## src/rtl/multi_byte_add_sequencer.sv

```systemverilog
// Byte-serial add/subtract of two NBYTES*8-bit operands through one shared 8-bit adder.
// LSB byte first, carry registered between bytes, result presented with a one-cycle done pulse.

module eight_bit_adder (
    input  logic [7:0] a,
    input  logic [7:0] b,
    input  logic       cin,
    output logic [7:0] sum,
    output logic       cout
);
    assign {cout, sum} = {1'b0, a} + {1'b0, b} + {8'd0, cin};
endmodule

// state | meaning
// IDLE  | waiting for start; done may be high for the one cycle after completion
// RUN   | one operand byte per clock, idx selects the byte, carry held in carry_q
module multi_byte_add_sequencer #(
    parameter int NBYTES = 4
) (
    input  logic                clk,
    input  logic                rst,
    input  logic                start,
    input  logic                sub,
    input  logic                cin,
    input  logic [8*NBYTES-1:0] a,
    input  logic [8*NBYTES-1:0] b,
    output logic                busy,
    output logic                done,
    output logic [8*NBYTES-1:0] sum,
    output logic                cout
);
    localparam int IW = (NBYTES > 1) ? $clog2(NBYTES) : 1;
    localparam logic [IW-1:0] LAST = IW'(NBYTES - 1);

    typedef enum logic {IDLE, RUN} state_t;

    state_t                   state;
    logic [NBYTES-1:0][7:0]   opa;
    logic [NBYTES-1:0][7:0]   opb;
    logic [NBYTES-1:0][7:0]   acc;
    logic [NBYTES-1:0][7:0]   acc_next;
    logic [IW-1:0]            idx;
    logic                     carry_q;
    logic [7:0]               add_sum;
    logic                     add_cout;

    eight_bit_adder u_adder (
        .a    (opa[idx]),
        .b    (opb[idx]),
        .cin  (carry_q),
        .sum  (add_sum),
        .cout (add_cout)
    );

    // Accumulator with the current byte merged in, so the final byte reaches sum on the same edge.
    always_comb begin
        acc_next      = acc;
        acc_next[idx] = add_sum;
    end

    always_ff @(posedge clk) begin
        if (rst) begin
            state   <= IDLE;
            busy    <= 1'b0;
            done    <= 1'b0;
            sum     <= '0;
            cout    <= 1'b0;
            idx     <= '0;
            carry_q <= 1'b0;
            opa     <= '0;
            opb     <= '0;
            acc     <= '0;
        end else begin
            done <= 1'b0;
            case (state)
                IDLE: begin
                    if (start) begin
                        opa     <= a;
                        opb     <= sub ? ~b : b;
                        carry_q <= sub ? 1'b1 : cin;
                        idx     <= '0;
                        busy    <= 1'b1;
                        state   <= RUN;
                    end
                end
                RUN: begin
                    acc     <= acc_next;
                    carry_q <= add_cout;
                    if (idx == LAST) begin
                        sum   <= acc_next;
                        cout  <= add_cout;
                        busy  <= 1'b0;
                        done  <= 1'b1;
                        idx   <= '0;
                        state <= IDLE;
                    end else begin
                        idx <= idx + 1'b1;
                    end
                end
                default: state <= IDLE;
            endcase
        end
    end
endmodule

```

## config.mk

```make
export PLATFORM = asap7
export DESIGN_NAME = multi_byte_add_sequencer
export DESIGN_NICKNAME = d
export VERILOG_FILES = /design/src/rtl/multi_byte_add_sequencer.sv
export SDC_FILE = /design/constraint.sdc
export NUM_CORES = 1
export LEC_CHECK = 0
export CORE_ASPECT_RATIO = 0.9
export CORE_MARGIN = 2.5
export CORE_UTILIZATION = 35
export CORNER = TC
export CTS_CLUSTER_SIZE = 10
export DETAILED_ROUTE_END_ITERATION = 16
export DONT_BUFFER_PORTS = 1
export GPL_TIMING_DRIVEN = 0
export PLACE_DENSITY = 0.58
export SLEW_MARGIN = 20
export SYNTH_ARGS = -nofsm -noshare
export SYNTH_HDL_FRONTEND = slang
export SYNTH_HIERARCHICAL = 1
export SYNTH_MINIMUM_KEEP_SIZE = 0
export SYNTH_SLANG_ARGS = --single-unit
export TNS_END_PERCENT = 20
```

## constraint.sdc

```tcl
# times in ps, capacitances in fF
create_clock -name clk -period 530 [get_ports clk]
set_input_delay 106 -clock clk [delete_from_list [all_inputs] [get_ports clk]]
set_output_delay 106 -clock clk [all_outputs]
set_load 3 [all_outputs]
```

==> After elaboration in Yosys (flattened, before gate mapping) <==
Cells that the tools add are included.
{ "word_totals": {"regBits": 135, "output_inout_bits": 35} }
{ "classes": {"n_reduce_logical": 5, "n_bitwise": 2, "eq_ne": 3, "magnitude_cmp": 2, "n_addsub": 3, "muxes": 21} }
{ "op_table": {"columns": ["operator", "n"], "rows": [
  ["$bmux W8 S2", 2],
  ["$bwmux W32", 1],
  ["$mux W32", 1],
  ["$not A32 Y32", 1],
  ["$mux W8", 3],
  ["$demux W8 S2", 1],
  ["$add A8 B8 Y9", 1],
  ["$add A9 B1 Y9", 1],
  ["$mux W1", 7],
  ["$pmux W1 S2", 3],
  ["$reduce_and A2 Y1", 3],
  ["$mux W2", 2],
  ["$pmux W2 S2", 1],
  ["$lt A2 B3 Y1 const B", 1],
  ["$add A2 B1 Y2 const B", 1],
  ["$eq A2 B2 Y1 const B", 1],
  ["$ge A2 B1 Y1 const B", 1],
  ["$ne A2 B1 Y1 const B", 1],
  ["$ne A2 B2 Y1 const B", 1],
  ["$reduce_or A2 Y1", 1],
  ["$logic_and A1 B1 Y1", 1],
  ["$not A1 Y1", 1]
]} }

==> Longest topological paths before layout <==
Gate-level depths: netlist of the first run.
{ "depth": {"ltp_word": 5, "depth_mapped": 15, "mapped_depth_nobuf": 13} }

==> Hierarchy <==
The synthesis of the first run kept the hierarchy.
{ "modules_own_cells": {"columns": ["mod", "n_inst", "area_per_inst_um2", "cells_each"], "rows": [
  ["multi_byte_add_sequencer", 1, 83.645, 611],
  ["eight_bit_adder", 1, 5.628, 46]
]} }

==> Least setup slack after synthesis of the first run <==
Ideal clock, no wire load.
{ "synth_timing": {"path_type": "register -> register", "startpoint": "reg idx[0]", "endpoint": "reg acc[6] in the netlist's numbering", "period_less_slack_ps": 493.3, "path_stages_with_launch": 16, "n_path_buf": 2, "arrival_time_ps": 473.3, "required_time_ps": 509.9, "slack_ps": 36.7, "cell_sequence": "DFFHQNx1 -> BUFx2 -> BUFx2 -> NOR2x1 -> AO21x1 -> AO21x1 -> FAx1 -> INVx3 -> FAx1 -> INVx1 -> MAJx2 -> MAJx2 -> AO21x1 -> XOR2x2 -> AND5x1 -> AO21x1"} }
{ "synth_via": {"elab_chain_len": 5, "elab_cells_between_ends": 12, "classes_between": "2 x add/sub; 2 x order compare; 7 x mux; 1 x reduce/logical"} }
{ "synth_lines": {"columns": ["element", "line", "source"], "rows": [
  ["start: declaration", "42", "logic [IW-1:0] idx;"],
  ["start signal: assignment", "97", "idx <= idx + 1'b1;"],
  ["$bmux W8 S2 (on tied branches)", "48, 49", null],
  ["$mux W8 (on tied branches)", "48, 49", null],
  ["$add A8 B8 Y9 (*)", "11", "assign {cout, sum} = {1'b0, a} + {1'b0, b} + {8'd0, cin};"],
  ["$add A9 B1 Y9 (*)", "11", null],
  ["via add_sum[6]", "44", "logic [7:0] add_sum;"],
  ["$bwmux W32 (*)", "58", "acc_next[idx] = add_sum;"],
  ["end signal: assignment", "87", "acc <= acc_next;"],
  ["end: declaration", "40", "logic [NBYTES-1:0][7:0] acc;"]
]} }
The timed path passes the listed nets; every way through them passes the cells marked *. The select of a mux whose other input is x is not followed.
A chain may end at the register's enable or synchronous reset.

==> Worst setup path after layout of the first run <==
{ "layout_timing": {"startpoint": "reg idx[1]", "endpoint": "reg acc[6] in the netlist's numbering"} }
The elaborated chain is that of the path after synthesis.

==> results.sh, run 1 <==
export IMPL_cellLeakagePower_nw=87.04
export IMPL_rr_worst_depth=15
export IMPL_vdd_drop_max_mv=2.929
export IMPL_die_w_um=21.83
export IMPL_critPathLaunchType="flop"
export IMPL_synth_area_top_cells="DFFHQNx1 41%, AO21x1 6.6%, OA211x2 6.5%"
export IMPL_setup_viol=0
export IMPL_cp_top_family="adder cells"
export IMPL_core_sq_um=249.4
export IMPL_dpl_cell_area_sq_um=92.48
export IMPL_antenna_cells=0
export IMPL_yosysTopAreaCellShare_pct=41.48
export IMPL_critPathKind="reg2reg"
export IMPL_synth_top_cell_by_area="DFFHQNx1"
export IMPL_drc_errors=0
export IMPL_critPathArrivalTime_ps=584
export IMPL_fin_skew_ps=5.886
export IMPL_fmax_mhz=1945
export IMPL_crit_path_end_kind="flop"
export IMPL_crit_top_cell="AO21x1"
export IMPL_drt_iter0_drc=181
export IMPL_vias=5832
export IMPL_synth_most_common_cell="DFFHQNx1"
export IMPL_num_fill_cells=1176
export IMPL_ys_async_sr_fraction_pct=0
export IMPL_clk_latency_ps=85
export IMPL_ys_seq_elements=127
export IMPL_endpoint="acc[6]$_SDFFE_PP0P_"
export IMPL_clk_path_buf_depth=2
export IMPL_final_area_sq_um=98.97
export IMPL_synth_ff_type="DFFHQNx1"
export IMPL_relSlewSlack_pct=63.50
export IMPL_cts_tree="built"
export IMPL_layout_drive_gt1_share_pct=36.87
export IMPL_powerDensity_nw_per_um2=7745
export IMPL_io_pins=104
export IMPL_yosysUniqueCellTypes=36
export IMPL_finalWirelength_um=2108
export IMPL_synth_nets=728
export IMPL_ys_seq_area_share_pct=41.48
export IMPL_cts_buffers=17
export IMPL_rows=55
export IMPL_die_h_um=20.15
export IMPL_setup_tns_ps=0
export IMPL_cp_slowest_cell="DFFHQNx1"
export IMPL_cap_violations=0
export IMPL_ctsHoldBuffers=0
export IMPL_area_growth_pct=10.86
export IMPL_syn_area_sq_um=89.27
export IMPL_required_ps=600
export IMPL_critPathMaxStageDelay_ps=50
export IMPL_multi_input_area_sq_um=44.95
export IMPL_ys_top_cells_by_count="127 x DFFHQNx1, 68 x INVx1, 67 x AO21x1"
export IMPL_dr_pass1_iters=4
export IMPL_crit_chain="BUFx3, INVx2, BUFx2, OA211x2, AO21x1, FAx1, INVx3, FAx1, INVx1, MAJx2, MAJx2, AO21x1, XOR2x2, AND5x1, AO21x1"
export IMPL_hold_path_class="in2reg"
export IMPL_hold_violations=0
export IMPL_grt_pass1_wl_um=3127
export IMPL_rsz0062_at_grt="false"
export IMPL_worstSetupStartpoint="idx[1]$_SDFFE_PP0P_"
export IMPL_gp_congestion=0.5759
export IMPL_clkTransAtPathRegs_ps=17
export IMPL_final_nets=747
export IMPL_via_per_inst=7.299
export IMPL_seq_area_sq_um=37.03
export IMPL_critPathMaxFanout=10
export IMPL_fin_ws_ps=15.92
export IMPL_power_w=0.0007665
export IMPL_die_area_sq_um=440.0
export IMPL_cts_root_buf="BUFx4"
export IMPL_status="completed"
export IMPL_syn_area_per_cell_sq_um=0.1359
export IMPL_reg2reg_slack_ps=16
export IMPL_pre_cts_ws_ps=-2.364
export IMPL_reg2reg_from="idx[1]$_SDFFE_PP0P_"
export IMPL_crit_cells=15
export IMPL_port_buffers=0
export IMPL_post_cts_setup_buffers=0
export IMPL_cts_max_level=4
export IMPL_slew_violations=0
export IMPL_clock_sinks=127
export IMPL_grt_pass1_vias=5552
export IMPL_max_slew_worst_pin_slew_ps=116.8
export IMPL_post_route_min_period_ps=514.1
export IMPL_ant_nets=0
export IMPL_initial_core_util_pct=35.80
export IMPL_grtUsageTotal_pct=5.727
export IMPL_reg2reg_to="acc[6]$_SDFFE_PP0P_"
export IMPL_wl_per_cell_um=2.638
export IMPL_finalCritPeriodShare_pct=97.00
export IMPL_yosys_warnings=33
export IMPL_grt_max_degree=17
export IMPL_path_buf_inv=5
export IMPL_overflow=0
export IMPL_dp_hpwl_um=1640
export IMPL_syn_inst=657
## cell usage in the layout (no fill, tap or decap), types with 4 or more instances in the layout
master,count
AND2x2,9
AND4x1,17
AND5x1,8
AO21x1,67
AO22x1,7
AOI21x1,17
BUFx10,17
BUFx2,41
BUFx3,4
BUFx4f,4
DFFHQNx1,127
INVx1,67
INVx6,5
MAJx2,6
NAND2x1,44
NOR2x1,36
OA211x2,50
OA21x2,35
OAI21x1,8
OAI22x1,24
OR2x2,17
OR3x1,5
XNOR2x2,18
XOR2x2,25
## layout make-up
class | instances | area share, %
Multi-Input combinational cell | 409 | 45.42
Sequential cell | 127 | 37.42
Clock buffer | 20 | 4.493
Buffer | 51 | 4.258
Tap cell | 110 | 3.241
Inverter | 70 | 3.182
Clock inverter | 12 | 1.989
## routing by layer
| metal | share of wire, % | up-vias | wire (um) | GRT usage (%) |
|---|---|---|---|---|
| M1 | - | 2272 | - | - |
| M2 | 41 | 3183 | 858 | 12.71 |
| M3 | 39 | 310 | 831 | 9.258 |
| M4 | 12 | 67 | 257 | 3.468 |
| M5 | 7.6 | 0 | 160 | 3.076 |
| M6 | 0 | 0 | 0 | 0 |
| M7 | 0 | - | 0 | 0 |
## through the flow
stage,cells,hold WS (ps),utilization [%]
2_1_floorplan,657,50.95,-
3_3_place_gp,767,52.64,37.08
3_5_place_dp,767,52.95,37.08
4_1_cts,799,33.12,39.66
5_1_grt,799,30.23,39.68
6_report,799,34.57,39.68
## worst min-delay path by stage
stage	start	end	slack [ps]	cells past startpoint
after global placement	sum[2]$_SDFFE_PP0P_	sum[2]$_SDFFE_PP0P_	53	1
after detailed placement	sum[14]$_SDFFE_PP0P_	sum[14]$_SDFFE_PP0P_	53	1
after global routing	b[23]	opb[23]$_SDFFE_PP0P_	30	2
after floorplan	sum[0]$_SDFFE_PP0P_	sum[0]$_SDFFE_PP0P_	51	1
after CTS	b[20]	opb[20]$_SDFFE_PP0P_	33	2
final	b[8]	opb[8]$_SDFFE_PP0P_	35	2
## state kept, by name, indices dropped and copies added (netlist names)
| name | count |
|---|---|
| acc | 24 |
| busy | 1 |
| carry_q | 1 |
| cout | 1 |
| done | 1 |
| idx | 2 |
| opa | 32 |
| opb | 32 |
| state | 1 |
| sum | 32 |
## report_power, final
group	internal (W)	switching, W	total, W
registers	0.000304	0.00000967	0.000314
logic	0.0000568	0.0000626	0.000119
clock network	0.000193	0.000141	0.000333
## cells by family (layout without fill, tap and decap cells)
logic type                 Yosys count  in the layout  synth area share, %
AOI/OAI and AO/OA                  214            214                26.41
adders and majority gates            9              9                1.503
DFF                                127            127                41.48
xor gates and xnor gates            43             43                7.725
and+or+nand+nor                    143            143                14.72
buffers and inverters              121            153                8.166
## timing repair
| item | in CTS | in global routing |
|---|---|---|
| pin swaps | 0 | 1 |
| gates resized for setup | 1 | 3 |
| endpoints found under the setup margin | 1 | 3 |
Power figures use the tool's default switching activity.
==> run 2, diff against run 1 <==
--- a/config.mk
+++ b/config.mk
@@ -6,4 +6,5 @@
 export NUM_CORES = 1
 export LEC_CHECK = 0
+export ABC_AREA = 1
 export CORE_ASPECT_RATIO = 0.9
 export CORE_MARGIN = 2.5
==> constraint.sdc (replaced) <==
# times in ps, capacitances in fF
create_clock -name clk -period 530 [get_ports clk]
set_input_delay 79.5 -clock clk [delete_from_list [all_inputs] [get_ports clk]]
set_output_delay 79.5 -clock clk [all_outputs]
set_load 3 [all_outputs]
==> results.sh, run 2 <==
export IMPL_core_sq_um=305.1
export IMPL_fin_skew_ps=10.01
export IMPL_clock_sinks=127
export IMPL_crit_path_end_kind="flop"
export IMPL_relSlewSlack_pct=66.13
export IMPL_clk_latency_ps=89
export IMPL_max_slew_worst_pin_slew_ps=108.4
export IMPL_syn_inst=857
export IMPL_drc_errors=0
export IMPL_placed_cells=979
export IMPL_die_area_sq_um=512.9
export IMPL_antenna_cells=0
export IMPL_grt_max_degree=19
export IMPL_critPathLaunchType="flop"
export IMPL_syn_area_sq_um=108.9
export IMPL_p_int_w=0.0006025
export IMPL_critPathKind="reg2reg"
export IMPL_via_per_inst=6.805
export IMPL_port_buffers=0
export IMPL_final_cell_mix="146 x AOI21x1, 139 x INVx1, 127 x DFFHQNx1"
export IMPL_hold_path_class="in2reg"
export IMPL_gp_congestion=0.5448
export IMPL_wl_per_cell_um=2.400
export IMPL_grt_pass1_vias=6573
export IMPL_setup_viol=0
export IMPL_finalCritPeriodShare_pct=95.56
export IMPL_cts_buffers=17
export IMPL_cap_violations=0
export IMPL_dpl_cell_area_sq_um=112.5
export IMPL_dp_hpwl_um=1982
export IMPL_synth_area_top_cells="DFFHQNx1 34%, AOI21x1 16%, OAI21x1 11%"
export IMPL_synth_ff_type="DFFHQNx1"
export IMPL_grtUsageTotal_pct=5.952
export IMPL_vias=7145
export IMPL_die_h_um=21.74
export IMPL_fin_ws_ps=23.55
export IMPL_synth_top_cell_by_area="DFFHQNx1"
export IMPL_vdd_drop_max_mv=2.177
export IMPL_required_ps=600
export IMPL_ys_seq_area_share_pct=34.00
export IMPL_finalWirelength_um=2520
export IMPL_ant_nets=0
export IMPL_rows=61
export IMPL_drt_iter0_drc=62
export IMPL_wl_m2_um=1018
export IMPL_pwr_share_comb_pct=22.5
export IMPL_synth_most_common_cell="AOI21x1"
export IMPL_syn_area_per_cell_sq_um=0.1271
export IMPL_final_common_cell="AOI21x1"
export IMPL_synth_nets=928
export IMPL_slew_violations=0
export IMPL_io_pins=104
export IMPL_cellLeakagePower_nw=98.81
export IMPL_final_nets=986
export IMPL_overflow=0
export IMPL_rsz0062_at_grt="false"
export IMPL_clockPowerShare_pct=40.3
export IMPL_clkTransAtPathRegs_ps=15
export IMPL_hold_violations=0
export IMPL_wl_m4_um=232
export IMPL_switchingPower_w=0.0002600
export IMPL_power_w=0.0008626
export IMPL_status="completed"
export IMPL_cts_tree="built"
export IMPL_grt_pass1_wl_um=3782
export IMPL_yosysUniqueCellTypes=30
export IMPL_hold_depth=2
export IMPL_fmax_mhz=1975
export IMPL_cts_max_level=4
export IMPL_ys_async_sr_fraction_pct=0
export IMPL_final_area_sq_um=121.6
export IMPL_yosysTopAreaCellShare_pct=34.00
export IMPL_dr_pass1_iters=4
export IMPL_critPathArrivalTime_ps=577
export IMPL_clk_path_buf_depth=2
export IMPL_cts_root_buf="BUFx4"
export IMPL_critPathMaxFanout=10
export IMPL_die_w_um=23.60
export IMPL_pre_cts_ws_ps=-14.52
export IMPL_yosys_warnings=33
export IMPL_wl_m3_um=1155
export IMPL_layoutNonFillerInstCount=1050
export IMPL_top_regs="opa: 32 flops, opb: 32 flops, sum: 32 flops"
export IMPL_ys_top_cells_by_count="146 x AOI21x1, 139 x INVx1, 127 x DFFHQNx1"
export IMPL_powerDensity_nw_per_um2=7091
export IMPL_ys_seq_elements=127
export IMPL_seq_power_share_pct=37.2
export IMPL_area_growth_pct=11.67
export IMPL_layout_drive_gt1_share_pct=21.44
export IMPL_post_route_min_period_ps=506.5
export IMPL_initial_core_util_pct=35.71
export IMPL_switching_share_pct=30.14
export IMPL_rr_worst_depth=16
==> run 2: cell types whose count changed after synthesis, moves of 24 or more <==
cell / change
OAI22x1: -24
OA21x2: -27
INVx1: +71
AO21x1: -35
OA211x2: -50
OAI21x1: +99
AOI22x1: +29
AOI21x1: +129
NAND2x1: +44
==> run 2: final timing paths <==
check | start | to | slack [ps]
hold reg to reg | sum[31]$_SDFFE_PP0P_ | sum[31]$_SDFFE_PP0P_ | 52
setup / recovery | idx[1]$_SDFFE_PP0P_ | sum[12]$_SDFFE_PP0P_ | 24
setup reg to reg | idx[1]$_SDFFE_PP0P_ | sum[12]$_SDFFE_PP0P_ | 24
hold / removal | b[24] | opb[24]$_SDFFE_PP0P_ | 7
==> run 2: area by class of cell <==
class | instances | area, sq um
buffer | 59 | 4.739
clock buffer | 27 | 5.686
clock inverter | 5 | 0.3645
fill | 1563 | 183.4
inverter | 143 | 6.328
multi-input combinational | 526 | 60.83
sequential | 127 | 37.03
tap | 122 | 3.558
timing repair buffer | 41 | 3.106
==> run 2: cells by family (layout without fill, tap and decap cells) <==
kind of cell | count (synthesis) | count (layout) | synth area share (%)
flops | 127 | 127 | 34.00
buf+inv | 204 | 275 | 10.25
compound gates | 323 | 323 | 34.39
fa+ha+maj | 2 | 2 | 0.3748
xor+xnor | 46 | 46 | 6.826
simple gates | 155 | 155 | 14.16
==> run 2: power groups by stage <==
stage | Sequential (W) | Clock (W) | Combinational [W]
after global routing | 0.000322 | 0.000359 | 0.000204
after CTS | 0.000321 | 0.000351 | 0.000194
after floorplan | 0.000328 | 0 | 0.000167
after global placement | 0.000330 | 0 | 0.000188
final | 0.000321 | 0.000347 | 0.000194
after detailed placement | 0.000330 | 0 | 0.000189
==> run 2: timing repair <==
| item | CTS | global route |
|---|---|---|
| endpoints found under the setup margin | 6 | 8 |
| hold endpoints to repair | 32 | 1 |
| setup buffers | 0 | 8 |
| gates cloned | 0 | 0 |
| hold buffers | 32 | 1 |
| resized for setup | 2 | 3 |
| pin swaps | 0 | 1 |
==> run 2: stage by stage <==
step | utilization [%] | setup TNS, ps | hold WS, ps
after floorplan | - | 0 | 50.28
after global placement | 36.87 | -49.02 | 51.73
after detailed placement | 36.87 | -44.73 | 51.79
after CTS | 39.60 | 0 | 3.571
after global routing | 39.87 | 0 | 0.5733
final | 39.87 | 0 | 6.522
==> run 2: metal layers <==
layer  vias up  global-route usage [%]  share of wire (%)
M1        2867                       -                  -
M2        3908                   13.24                 40
M3         288                   10.95                 46
M4          80                   2.941                9.2
M5           2                   2.075                4.5
M6           0                       0                  0
M7           -                       0                  0
==> run 2: worst max-delay path, stage by stage (launching register included) <==
cell	delay, ps
DFFHQNx1	48
BUFx3	25
INVx2	26
NOR2x2	30
BUFx4f	36
AOI22x1	24
NAND2x1	19
FAx1	40
INVx2	23
FAx1	36
INVx1	28
AO21x2	31
XOR2x2	47
INVx1	24
NOR3x1	18
OAI21x1	13
NAND2x1	13
